[config.mk]
export PLATFORM = ihp-sg13g2
export DESIGN_NAME = seg_scan_ctrl_flat
export DESIGN_NICKNAME = d
export VERILOG_FILES = /design/src/rtl/seg_scan_ctrl_if.sv /design/src/rtl/seg_scan_ctrl.sv /design/src/flat_wrapper.sv
export SDC_FILE = /design/constraint.sdc
export NUM_CORES = 1
export LEC_CHECK = 0
export ABC_AREA = 1
export BUFFER_PORTS_ARGS = -buffer_cell sg13g2_buf_1
export CAP_MARGIN = 10
export CORE_MARGIN = 17
export CORE_UTILIZATION = 41
export CTS_CLUSTER_SIZE = 6
export DETAILED_ROUTE_END_ITERATION = 8
export HOLD_SLACK_MARGIN = 0.08
export PLACE_DENSITY = 0.57
export SYNTH_ARGS = -nofsm -noshare
export SYNTH_HDL_FRONTEND = slang
export SYNTH_SLANG_ARGS = --single-unit
[constraint.sdc]
create_clock -name clk -period 2.6 [get_ports clk]
set_input_delay 0.39 -clock clk [delete_from_list [all_inputs] [get_ports clk]]
set_output_delay 0.39 -clock clk [all_outputs]
set_load 0.05 [all_outputs]
[src/rtl/seg_scan_ctrl_if.sv]
// Bus between the queue controller (master) and the digit scanner (slave).
//   en, load, digits_in, blank_in : controller -> scanner
//   bcd_out, an_n, digit_idx, frame_done : scanner -> decoder / anode pins
interface seg_scan_ctrl_if #(
  parameter int unsigned NUM_DIGITS = 4
) ();
  localparam int unsigned IDX_W = $clog2(NUM_DIGITS);

  logic                    en;
  logic                    load;
  logic [3*NUM_DIGITS-1:0] digits_in;
  logic [NUM_DIGITS-1:0]   blank_in;
  logic [2:0]              bcd_out;
  logic [NUM_DIGITS-1:0]   an_n;
  logic [IDX_W-1:0]        digit_idx;
  logic                    frame_done;

  modport master (
    output en, load, digits_in, blank_in,
    input  bcd_out, an_n, digit_idx, frame_done
  );

  modport slave (
    input  en, load, digits_in, blank_in,
    output bcd_out, an_n, digit_idx, frame_done
  );
endinterface

[src/rtl/seg_scan_ctrl.sv]
// Time-multiplexes one shared 3-bit-to-7-segment decoder across NUM_DIGITS
// common-anode digits of the bank queue display.
//   clk, rst  : clock (rising edge), synchronous active-high reset
//   bus.en    : scan enable, 0 = display dark
//   bus.load  : strobe capturing digits_in/blank_in into the pending snapshot
//   bus.bcd_out / an_n / digit_idx / frame_done : registered scan outputs
// Each digit slot is REFRESH_DIV cycles: BLANK_CYCLES with all anodes off
// (GUARD) followed by the digit's anode on (SHOW). The pending snapshot is
// copied to the active one only at frame start, so a frame never mixes values.
module seg_scan_ctrl #(
  parameter int unsigned NUM_DIGITS   = 4,
  parameter int unsigned REFRESH_DIV  = 100000,
  parameter int unsigned BLANK_CYCLES = 1000
) (
  input logic          clk,
  input logic          rst,
  seg_scan_ctrl_if.slave bus
);
  localparam int unsigned IDX_W = $clog2(NUM_DIGITS);
  localparam int unsigned CNT_W = $clog2(REFRESH_DIV);

  typedef enum logic [1:0] {IDLE, GUARD, SHOW} state_t;

  state_t                  state_q, state_d;
  logic [CNT_W-1:0]        cnt_q, cnt_d;
  logic [IDX_W-1:0]        idx_q, idx_d;
  logic [3*NUM_DIGITS-1:0] pend_q, pend_d;
  logic [NUM_DIGITS-1:0]   pblank_q, pblank_d;
  logic [3*NUM_DIGITS-1:0] act_q, act_d;
  logic [NUM_DIGITS-1:0]   ablank_q, ablank_d;
  logic [2:0]              bcd_q, bcd_d;
  logic [NUM_DIGITS-1:0]   an_q, an_d;
  logic                    fd_q, fd_d;

  always_comb begin
    state_d  = state_q;
    cnt_d    = cnt_q;
    idx_d    = idx_q;
    pend_d   = pend_q;
    pblank_d = pblank_q;
    act_d    = act_q;
    ablank_d = ablank_q;

    if (bus.load) begin
      pend_d   = bus.digits_in;
      pblank_d = bus.blank_in;
    end

    if (!bus.en) begin
      state_d = IDLE;
      cnt_d   = '0;
      idx_d   = '0;
    end else begin
      case (state_q)
        IDLE: begin
          state_d  = GUARD;
          cnt_d    = '0;
          idx_d    = '0;
          act_d    = pend_q;
          ablank_d = pblank_q;
        end
        GUARD: begin
          cnt_d = cnt_q + CNT_W'(1);
          if (cnt_q == CNT_W'(BLANK_CYCLES - 1)) state_d = SHOW;
        end
        SHOW: begin
          if (cnt_q == CNT_W'(REFRESH_DIV - 1)) begin
            cnt_d   = '0;
            state_d = GUARD;
            if (idx_q == IDX_W'(NUM_DIGITS - 1)) begin
              // Frame boundary: a load on this same edge lands in pending
              // only, so active takes the previous snapshot.
              idx_d    = '0;
              act_d    = pend_q;
              ablank_d = pblank_q;
            end else begin
              idx_d = idx_q + IDX_W'(1);
            end
          end else begin
            cnt_d = cnt_q + CNT_W'(1);
          end
        end
        default: state_d = IDLE;
      endcase
    end

    // Outputs are decoded from the next state so the registered pins line up
    // with the state register on every cycle.
    bcd_d = '0;
    an_d  = '1;
    fd_d  = 1'b0;
    if (state_d != IDLE) begin
      bcd_d = act_d[int'(idx_d)*3 +: 3];
      if (state_d == SHOW && !ablank_d[idx_d]) an_d[idx_d] = 1'b0;
      fd_d = (state_d == SHOW) && (cnt_d == CNT_W'(REFRESH_DIV - 1)) &&
             (idx_d == IDX_W'(NUM_DIGITS - 1));
    end
  end

  always_ff @(posedge clk) begin
    if (rst) begin
      state_q  <= IDLE;
      cnt_q    <= '0;
      idx_q    <= '0;
      pend_q   <= '0;
      pblank_q <= '0;
      act_q    <= '0;
      ablank_q <= '0;
      bcd_q    <= '0;
      an_q     <= '1;
      fd_q     <= 1'b0;
    end else begin
      state_q  <= state_d;
      cnt_q    <= cnt_d;
      idx_q    <= idx_d;
      pend_q   <= pend_d;
      pblank_q <= pblank_d;
      act_q    <= act_d;
      ablank_q <= ablank_d;
      bcd_q    <= bcd_d;
      an_q     <= an_d;
      fd_q     <= fd_d;
    end
  end

  assign bus.bcd_out    = bcd_q;
  assign bus.an_n       = an_q;
  assign bus.digit_idx  = idx_q;
  assign bus.frame_done = fd_q;
endmodule
[src/flat_wrapper.sv]
// flat-port wrapper written by rule: the top's interface ports become plain ports
module seg_scan_ctrl_flat 
#(
  parameter int unsigned NUM_DIGITS   = 4,
  parameter int unsigned REFRESH_DIV  = 100000,
  parameter int unsigned BLANK_CYCLES = 1000
)
  (clk, rst, bus_en, bus_load, bus_digits_in, bus_blank_in, bus_bcd_out, bus_an_n, bus_digit_idx, bus_frame_done);
  seg_scan_ctrl_if #(.NUM_DIGITS(NUM_DIGITS)) bus_i ();
  input logic clk;
  input logic rst;
  input wire logic [$bits(bus_i.en)-1:0] bus_en;
  input wire logic [$bits(bus_i.load)-1:0] bus_load;
  input wire logic [$bits(bus_i.digits_in)-1:0] bus_digits_in;
  input wire logic [$bits(bus_i.blank_in)-1:0] bus_blank_in;
  output wire logic [$bits(bus_i.bcd_out)-1:0] bus_bcd_out;
  output wire logic [$bits(bus_i.an_n)-1:0] bus_an_n;
  output wire logic [$bits(bus_i.digit_idx)-1:0] bus_digit_idx;
  output wire logic [$bits(bus_i.frame_done)-1:0] bus_frame_done;
  assign bus_i.en = bus_en;
  assign bus_i.load = bus_load;
  assign bus_i.digits_in = bus_digits_in;
  assign bus_i.blank_in = bus_blank_in;
  assign bus_bcd_out = bus_i.bcd_out;
  assign bus_an_n = bus_i.an_n;
  assign bus_digit_idx = bus_i.digit_idx;
  assign bus_frame_done = bus_i.frame_done;
  seg_scan_ctrl #(.NUM_DIGITS(NUM_DIGITS), .REFRESH_DIV(REFRESH_DIV), .BLANK_CYCLES(BLANK_CYCLES)) u_core (.clk(clk), .rst(rst), .bus(bus_i));
endmodule
[ihp-sg13g2_excerpts/config.mk]
# Some lines of ihp-sg13g2/config.mk
# A value set with ?= is a default, which the design's own settings replace.
export DONT_USE_CELLS += \
sg13g2_lgcp_1 \
sg13g2_sighold \
sg13g2_slgcp_1 \
sg13g2_dfrbp_2
export IO_PLACER_V ?= Metal2
export IO_PLACER_H ?= Metal3
export MIN_ROUTING_LAYER    ?= Metal2
export MAX_ROUTING_LAYER    ?= Metal5
[ihp-sg13g2_excerpts/tech.lef]
# Some lines of ihp-sg13g2/lef/sg13g2_tech.lef
LAYER Metal2
  TYPE ROUTING ;
  DIRECTION VERTICAL ;
  PITCH 0.48 ;
  WIDTH 0.20 ;
END Metal2
LAYER Metal3
  TYPE ROUTING ;
  DIRECTION HORIZONTAL ;
  PITCH 0.42 ;
  WIDTH 0.20 ;
END Metal3
LAYER Metal4
  TYPE ROUTING ;
  DIRECTION VERTICAL ;
  PITCH 0.48 ;
  WIDTH 0.20 ;
END Metal4
LAYER Metal5
  TYPE ROUTING ;
  DIRECTION HORIZONTAL ;
  PITCH 0.42 ;
  WIDTH 0.20 ;
END Metal5
# Some lines of ihp-sg13g2/lef/sg13g2_stdcell.lef
SITE CoreSite
  CLASS CORE ;
  SIZE 0.48 BY 3.78 ;
END CoreSite
[ihp-sg13g2_excerpts/setRC.tcl]
# Some lines of ihp-sg13g2/setRC.tcl
# Resistance in kohm and capacitance in pF, per um of wire. Final timing uses extracted values instead.
set_layer_rc -layer Metal2 -resistance 2.53519E-03 -capacitance 1.69121E-04
set_layer_rc -layer Metal3 -resistance 1.54329E-03 -capacitance 1.82832E-04
set_layer_rc -layer Metal4 -resistance 6.31424E-04 -capacitance 1.66454E-04
set_layer_rc -layer Metal5 -resistance 6.84051E-04 -capacitance 8.57431E-05
set_wire_rc -signal -resistance 2.07259E-03 -capacitance 1.73072E-04
set_wire_rc -clock -resistance 2.48603E-03 -capacitance 1.44812E-04
[ihp-sg13g2_excerpts/cells.lib]
/* An excerpt, not the whole library; the values are those that the flow read. Cells: for some kinds
   of gate, the type with the most total area after synthesis. It also covers part of the worst
   setup path after layout. Delay tables are given for some arcs of that path, cut to the rows and
   columns near its slews and loads. Everything else is left out. */
/* ihp-sg13g2/lib/sg13g2_stdcell_typ_1p20V_25C.lib */
library (sg13g2_stdcell_typ_1p20V_25C) {
  delay_model : table_lookup;
  capacitive_load_unit (1,pf);
  leakage_power_unit : "1pW";
  time_unit : "1ns";
  voltage_unit : "1V";
  nom_temperature : 25;
  nom_voltage : 1.2;
  operating_conditions (sg13g2_stdcell_typ_1p20V_25C) {
    process : 1;
    temperature : 25;
    voltage : 1.2;
  }
  lu_table_template (TIMING_DELAY_7x7ds1) {
    variable_1 : input_net_transition;
    variable_2 : total_output_net_capacitance;
  }
  cell (sg13g2_a21oi_1) {
    area : 9.072;
    cell_leakage_power : 114.477;
    pin (Y) {
      direction : "output";
      function : "!((A1*A2)+B1)";
      timing () {
        related_pin : "A1";
        timing_sense : negative_unate;
        timing_type : combinational;
        cell_fall (TIMING_DELAY_7x7ds1) {
          index_1 ("0.0186, 0.0966, 0.174");
          index_2 ("0.001, 0.0234");
          values ( \
            "0.0394872, 0.134277", \
            "0.0686326, 0.176287", \
            "0.0868663, 0.213236" \
          );
        }
      }
    }
    pin (A1) {
      direction : "input";
      capacitance : 0.00301392;
    }
    pin (A2) {
      direction : "input";
      capacitance : 0.00304949;
    }
    pin (B1) {
      direction : "input";
      capacitance : 0.00287829;
    }
  }
  cell (sg13g2_buf_1) {
    area : 7.2576;
    pin (X) {
      direction : "output";
      function : "A";
      timing () {
        related_pin : "A";
        timing_sense : positive_unate;
        timing_type : combinational;
        cell_fall (TIMING_DELAY_7x7ds1) {
          index_1 ("0.174, 0.3294, 0.6408");
          index_2 ("0.0234, 0.039");
          values ( \
            "0.163464, 0.198522", \
            "0.194589, 0.229552", \
            "0.237272, 0.27227" \
          );
        }
      }
    }
    pin (A) {
      direction : "input";
      capacitance : 0.00226339;
    }
  }
  cell (sg13g2_dfrbpq_1) {
    area : 48.9888;
    cell_leakage_power : 510.516;
    pin (Q) {
      direction : "output";
      function : "IQ";
      timing () {
        related_pin : "CLK";
        timing_sense : non_unate;
        timing_type : rising_edge;
        cell_rise (TIMING_DELAY_7x7ds1) {
          index_1 ("0.0186, 0.0966");
          index_2 ("0.001, 0.0234");
          values ( \
            "0.156312, 0.221556", \
            "0.193883, 0.259702" \
          );
        }
      }
    }
    pin (CLK) {
      direction : "input";
      capacitance : 0.00276968;
    }
    pin (D) {
      direction : "input";
      capacitance : 0.00141962;
    }
    pin (RESET_B) {
      direction : "input";
      capacitance : 0.00508666;
    }
    ff (IQ,IQN) {
      clear : "RESET_B'";
      clocked_on : "CLK";
      next_state : "D";
    }
  }
  cell (sg13g2_nand2_1) {
    area : 7.2576;
    cell_leakage_power : 81.2456;
    pin (Y) {
      direction : "output";
      function : "!(A*B)";
      timing () {
        related_pin : "B";
        timing_sense : negative_unate;
        timing_type : combinational;
        cell_fall (TIMING_DELAY_7x7ds1) {
          index_1 ("0.0186, 0.0966, 0.174, 0.3294");
          index_2 ("0.001, 0.0234, 0.039");
          values ( \
            "0.0350609, 0.128175, 0.191859", \
            "0.0596944, 0.16506, 0.229528", \
            "0.0739712, 0.196359, 0.264002", \
            "0.0923331, 0.247586, 0.323694" \
          );
        }
      }
    }
    pin (A) {
      direction : "input";
      capacitance : 0.00288593;
    }
    pin (B) {
      direction : "input";
      capacitance : 0.00297812;
    }
  }
  cell (sg13g2_nand3_1) {
    area : 9.072;
    pin (Y) {
      direction : "output";
      function : "!(A*B*C)";
      timing () {
        related_pin : "C";
        timing_sense : negative_unate;
        timing_type : combinational;
        cell_fall (TIMING_DELAY_7x7ds1) {
          index_1 ("0.0966, 0.174, 0.3294");
          index_2 ("0.001, 0.0234, 0.039");
          values ( \
            "0.0828929, 0.223763, 0.317191", \
            "0.099889, 0.250183, 0.344842", \
            "0.123249, 0.295429, 0.395541" \
          );
        }
      }
    }
    pin (A) {
      direction : "input";
      capacitance : 0.00287977;
    }
    pin (B) {
      direction : "input";
      capacitance : 0.00300949;
    }
    pin (C) {
      direction : "input";
      capacitance : 0.00297917;
    }
  }
  cell (sg13g2_nor2_1) {
    area : 7.2576;
    cell_leakage_power : 82.9235;
    pin (Y) {
      direction : "output";
      function : "!(A+B)";
    }
    pin (A) {
      direction : "input";
      capacitance : 0.00304068;
    }
    pin (B) {
      direction : "input";
      capacitance : 0.00291906;
    }
  }
  cell (sg13g2_nor2_2) {
    area : 10.8864;
    pin (Y) {
      direction : "output";
      function : "!(A+B)";
      timing () {
        related_pin : "A";
        timing_sense : negative_unate;
        timing_type : combinational;
        cell_rise (TIMING_DELAY_7x7ds1) {
          index_1 ("0.0186, 0.0966");
          index_2 ("0.001, 0.0234, 0.039");
          values ( \
            "0.0393946, 0.106203, 0.15156", \
            "0.0627281, 0.136898, 0.183051" \
          );
        }
      }
      timing () {
        related_pin : "B";
        timing_sense : negative_unate;
        timing_type : combinational;
        cell_rise (TIMING_DELAY_7x7ds1) {
          index_1 ("0.0186, 0.0966");
          index_2 ("0.0234, 0.039");
          values ( \
            "0.0993172, 0.144975", \
            "0.133242, 0.179925" \
          );
        }
      }
    }
    pin (A) {
      direction : "input";
      capacitance : 0.00580332;
    }
    pin (B) {
      direction : "input";
      capacitance : 0.00560432;
    }
  }
  cell (sg13g2_o21ai_1) {
    area : 9.072;
    cell_leakage_power : 126.64;
    pin (Y) {
      direction : "output";
      function : "!((A1+A2)*B1)";
    }
    pin (A1) {
      direction : "input";
      capacitance : 0.00337155;
    }
    pin (A2) {
      direction : "input";
      capacitance : 0.0033406;
    }
    pin (B1) {
      direction : "input";
      capacitance : 0.00320963;
    }
  }
}
Use of the excerpt's cells after synthesis --
Cells by type:
- dfrbpq_1 | count 61, area of all instances 2988.3 um2
- nand2_1 | count 135, area of all instances 979.8 um2
- a21oi_1 | count 47, area of all instances 426.4 um2
- nor2_1 | count 42, area of all instances 304.8 um2
- nand3_1 | count 33, area of all instances 299.4 um2
- o21ai_1 | count 31, area of all instances 281.2 um2
- nor2_2 | count 7, area of all instances 76.2 um2
- buf_1 | count 9, area of all instances 65.3 um2
- types not in the excerpt (21) | count 101, area of all instances 879.9 um2
- all cells | count 466, area of all instances 6301.4 um2

Slew, load and delay along the final worst setup path --
With extracted wires. A load is pins plus wire; the timer also models wire resistance, so a delay can differ from the table's value at that load.
Launch: path kind register to register, launch clock arrival 0.3247 ns
Arcs:
- dfrbpq_1 | pins CLK to Q, edges rise to rise, input wire delay 0.0000 ns, input transition 0.0310 ns, output load 0.0216 pF, cell delay 0.2222 ns
- nand2_2 | pins A to Y, edges rise to fall, input wire delay 0.0002 ns, input transition 0.0948 ns, output load 0.0170 pF, cell delay 0.0903 ns
- nor3_2 | pins C to Y, edges fall to rise, input wire delay 0.0001 ns, input transition 0.0714 ns, output load 0.0249 pF, cell delay 0.1722 ns
- nand2_1 | pins B to Y, edges rise to fall, input wire delay 0.0004 ns, input transition 0.1879 ns, output load 0.0060 pF, cell delay 0.1038 ns
- nor2_2 | pins B to Y, edges fall to rise, input wire delay 0.0000 ns, input transition 0.0637 ns, output load 0.0237 pF, cell delay 0.1195 ns
- nand2_1 | pins A to Y, edges rise to fall, input wire delay 0.0005 ns, input transition 0.1150 ns, output load 0.0319 pF, cell delay 0.2094 ns
- buf_1 | pins A to X, edges fall to fall, input wire delay 0.0006 ns, input transition 0.1930 ns, output load 0.0382 pF, cell delay 0.2001 ns
- nand3_1 | pins A to Y, edges fall to rise, input wire delay 0.0006 ns, input transition 0.1245 ns, output load 0.0040 pF, cell delay 0.0656 ns
- nand2_1 | pins B to Y, edges rise to fall, input wire delay 0.0000 ns, input transition 0.0545 ns, output load 0.0035 pF, cell delay 0.0572 ns
- nand2_1 | pins A to Y, edges fall to rise, input wire delay 0.0000 ns, input transition 0.0376 ns, output load 0.0085 pF, cell delay 0.0511 ns
- a21oi_1 | pins A1 to Y, edges rise to fall, input wire delay 0.0001 ns, input transition 0.0628 ns, output load 0.0071 pF, cell delay 0.0839 ns
- nor2_2 | pins A to Y, edges fall to rise, input wire delay 0.0000 ns, input transition 0.0653 ns, output load 0.0187 pF, cell delay 0.1095 ns
- nand3_1 | pins C to Y, edges rise to fall, input wire delay 0.0002 ns, input transition 0.0976 ns, output load 0.0054 pF, cell delay 0.1107 ns
End of the path: arrival time 1.9234 ns, data required time 2.7901 ns, setup slack 0.8667 ns

==> impl_metrics.py <==
metrics = {
    "sta": {
        "post-route-min-period_ns": 1.733,
        "finalSetupViolations": 0,
        "max_slew_margin_pct": 86.31,
        "fanout_violations": 1,
        "final-hold-violation-count": 0,
        "min_period_over_period_pct": 66.67,
        "totalNegativeSetupSlack_ns": 0,
        "achievable-frequency_ghz": 0.5769,
        "tightestPinTransition_ns": 0.3434,
        "slew_violations": 0,
        "clock_skew_ns": 0.006855,
        "grt_setup_unrepaired": "false",
    },
    "grt": {
        "track_usage_pct": 7.012,
        "grt.metal4_usage_pct": 0,
        "globalRoutemetal3Util_pct": 13.16,
        "groute.layer.metal2.usage_pct": 15.03,
        "grt_antenna_before_repair": 0,
        "grt_first_pass_wirelength_um": 19730,
        "grt_start_max_net_pins": 17,
        "gr-max-usage-layer": "Metal2",
        "gr-total-overflow": 0,
        "grt_pass1_vias": 3406,
    },
    "final_layout": {
        "fillerInstances": 945,
        "ff_latch_area_sq_mm": 0.002988,
        "area.growth.synth_to_final_pct": 16.38,
        "number_of_antenna_cells_inserted": 0,
        "nets": 599,
        "final_core_utilization_pct": 49.15,
        "multiInputGateArea_sq_mm": 0.002878,
        "finish.cell_count_without_fillers": 580,
        "final_layout_size_suffix_gt1_share_pct": 6.897,
    },
    "clocking": {
        "cts.htree.levels": 4,
        "cts_setup_buffers": 0,
        "clock_tree.buffer_depth": 2,
        "cts-hold-fix-buffers": 0,
        "cts.sinks": 61,
        "cts_made_buffers": 17,
        "cts.repair.resized": 0,
        "clock_tree_from_tritoncts": "done",
        "root_buffer": "sg13g2_buf_4",
        "clk_latency_ns": 0.33,
        "worst_setup_hold_path_clk_slew_ns": 0.03,
    },
    "placed_design": {
        "finalWeightedCongestion": 0.4816,
        "dp_hpwl_um": 9509,
        "place_inst": 560,
        "port_buffers": 29,
    },
    "yosys": {
        "seq_area_frac_synth_pct": 47.42,
        "synth-main-ff-cell": "sg13g2_dfrbpq_1",
        "avgSynthCellArea_sq_um": 13.52,
        "netlist.area_leader.share_pct": 47.42,
        "yosysWarnings": 1,
        "syn-instance-count": 466,
        "synth_cell_type_count": 29,
        "synth.area.top_cells": "sg13g2_dfrbpq_1 (47%), sg13g2_nand2_1 (16%), sg13g2_a21oi_1 (6.8%), sg13g2_nor2_1 (4.8%), sg13g2_nand3_1 (4.8%)",
        "post_synth_most_frequent_cells": "sg13g2_nand2_1 (135), sg13g2_dfrbpq_1 (61), sg13g2_a21oi_1 (47)",
        "synth_top_cell_by_area": "sg13g2_dfrbpq_1",
        "post_synth_instance_area_sq_mm": 0.006301,
        "top_count_cell_post_synth": "sg13g2_nand2_1",
        "synth_seq_cells": 61,
    },
    "critical_path": {
        "timing_worst_setup_path_type": "reg -> reg",
        "critPathCaptureType": "register",
        "worstSetupStartpoint": "u_core.cnt_q[0]",
        "critical-path-top-cell-by-count": "sg13g2_nand2_1",
        "regToRegSetupSlack_ns": 0.87,
        "r2r.worst_path.cells": 12,
        "crit_arrival_ns": 1.92,
        "crit_path_cell_trace": "nand2_2 -> nor3_2 -> nand2_1 -> nor2_2 -> nand2_1 -> buf_1 -> nand3_1 -> nand2_1 -> nand2_1 -> a21oi_1 -> nor2_2 -> nand3_1",
        "worst-path-max-fanout": 8,
        "worstReg2RegEnd": "u_core.bus.an_n[3]",
        "crit_slowest_cell": "sg13g2_dfrbpq_1",
        "worst_r2r_startpoint": "u_core.cnt_q[0]",
        "slowest_delay_ns": 0.22,
        "cp-start-kind": "register",
        "required_ns": 2.79,
        "crit_end": "u_core.bus.an_n[3]",
    },
    "floorplan": {
        "well_tap_count": 0,
        "die_area_sq_mm": 0.02495,
        "num_rows": 32,
        "floorplan.initialDensity_pct": 42.23,
        "coreArea_sq_mm": 0.01492,
        "width_of_the_die_um": 158.0,
        "die_height_um": 158.0,
        "ioPinCount": 30,
    },
    "drt": {
        "detailed_route_wire_length_um": 12000,
        "ant_nets": 0,
        "drt_first_pass_iters": 4,
        "via_count": 3128,
        "drt-wirelength-per-cell_um": 20.68,
        "drc_errors": 0,
        "viasPerCell": 5.393,
        "detail_route.iter0.violations": 142,
    },
    "pwr": {
        "total_power_mw": 2.134,
        "p_per_area_mw_per_mm2": 291.0,
        "leakage_nw": 490.6,
        "vdd_drop_max_uv": 3285,
    },
    "run": {
        "drv_cap": 0,
    },
    "status": {
        "violations": "max-fanout violations",
        "run_status": "finished, violations left",
    },
    "hold_path": {
        "worstHoldPathType": "in -> reg",
    },
}
## where the power goes
part	internal, mW	switching [mW]	total, mW
Clock	0.466	0.268	0.735
Combinational	0.0275	0.0679	0.0955
Sequential	1.29	0.0116	1.30
Total	1.79	0.348	2.13
## critical path: cells and delay by family, from the launching register on
family	cells	cell delay, ns
and+or+nand+nor	10	1.09
buffers and inverters	1	0.20
AOI/OAI and AO/OA	1	0.08
DFF	1	0.22
## registers in the layout (all words and copies together) (netlist names)
| register | flops |
|---|---|
| u_core.bus.bcd_out | 3 |
| u_core.bus.digit_idx | 2 |
| u_core.pend_q | 12 |
| u_core.cnt_q | 17 |
| u_core.state_q | 2 |
| u_core.act_q | 12 |
| u_core.bus.an_n | 4 |
| u_core.ablank_q | 4 |
| u_core.pblank_q | 4 |
| u_core.bus.frame_done | 1 |
## per-stage QoR
stage                     cell area [sq um]  hold slack, ns  setup WS, ns
final                                  7334          0.2194        0.8667
after global routing                   7334          0.1830        0.6348
after CTS                              7334          0.2039        0.8716
after detailed placement               6926          0.3154        0.8912
after global placement                 6926          0.3107        0.8799
after floorplan                        6737          0.2974         1.170
## placed cells by master (no fill, tap or decap), types with 2 or more instances in the layout
cell type        netlist  layout
sg13g2_xnor2_1         3       3
sg13g2_nor2_1         42      42
sg13g2_nand3_1        33      33
sg13g2_nand2b_1        4       4
sg13g2_nor2b_1         7       7
sg13g2_nand4_1         4       4
sg13g2_inv_2           2       2
sg13g2_nand2_2         9       9
sg13g2_nor2_2          7       7
sg13g2_a21oi_1        47      47
sg13g2_tiehi           1      61
sg13g2_buf_1           9      50
sg13g2_buf_8           2      16
sg13g2_inv_1          42      45
sg13g2_nor3_2          2       2
sg13g2_o21ai_1        31      31
sg13g2_dfrbpq_1       61      61
sg13g2_and2_1          5       5
sg13g2_nor3_1          9       9
sg13g2_nand2_1       135     135
## logic make-up (layout without fill, tap and decap cells)
kind of cell,Yosys count,count (layout),share of synthesized area (%)
xor+xnor,3,3,0.6910
flops,61,61,47.42
buf+inv,61,115,6.795
other cells,1,61,0.1152
simple gates,259,259,33.14
compound gates,81,81,11.83
## worst min path at each step
| stage | from | end | cells after the start |
|---|---|---|---|
| final | bus_digits_in[7] | u_core.pend_q[7] | 3 |
| after detailed placement | u_core.act_q[0] | u_core.act_q[0] | 2 |
| after floorplan | u_core.act_q[11] | u_core.act_q[11] | 2 |
| after global routing | bus_digits_in[8] | u_core.pend_q[8] | 3 |
| after CTS | bus_digits_in[7] | u_core.pend_q[7] | 3 |
| after global placement | u_core.act_q[7] | u_core.act_q[7] | 2 |
## per-layer routing
metal	vias to the layer above	wire [um]
Metal2	1395	5640
Metal5	-	0
Metal4	0	126
Metal3	29	6228
Metal1	1704	-
## final cells by class
type	instances	share of cell area, %
Clock inverter	3	0.2227
Clock buffer	17	5.344
Sequential cell	61	40.75
Tie cell	61	6.037
Multi-Input combinational cell	343	39.24
Inverter	45	3.464
Timing Repair Buffer	50	4.948
(Power assumes the default switching activity.)
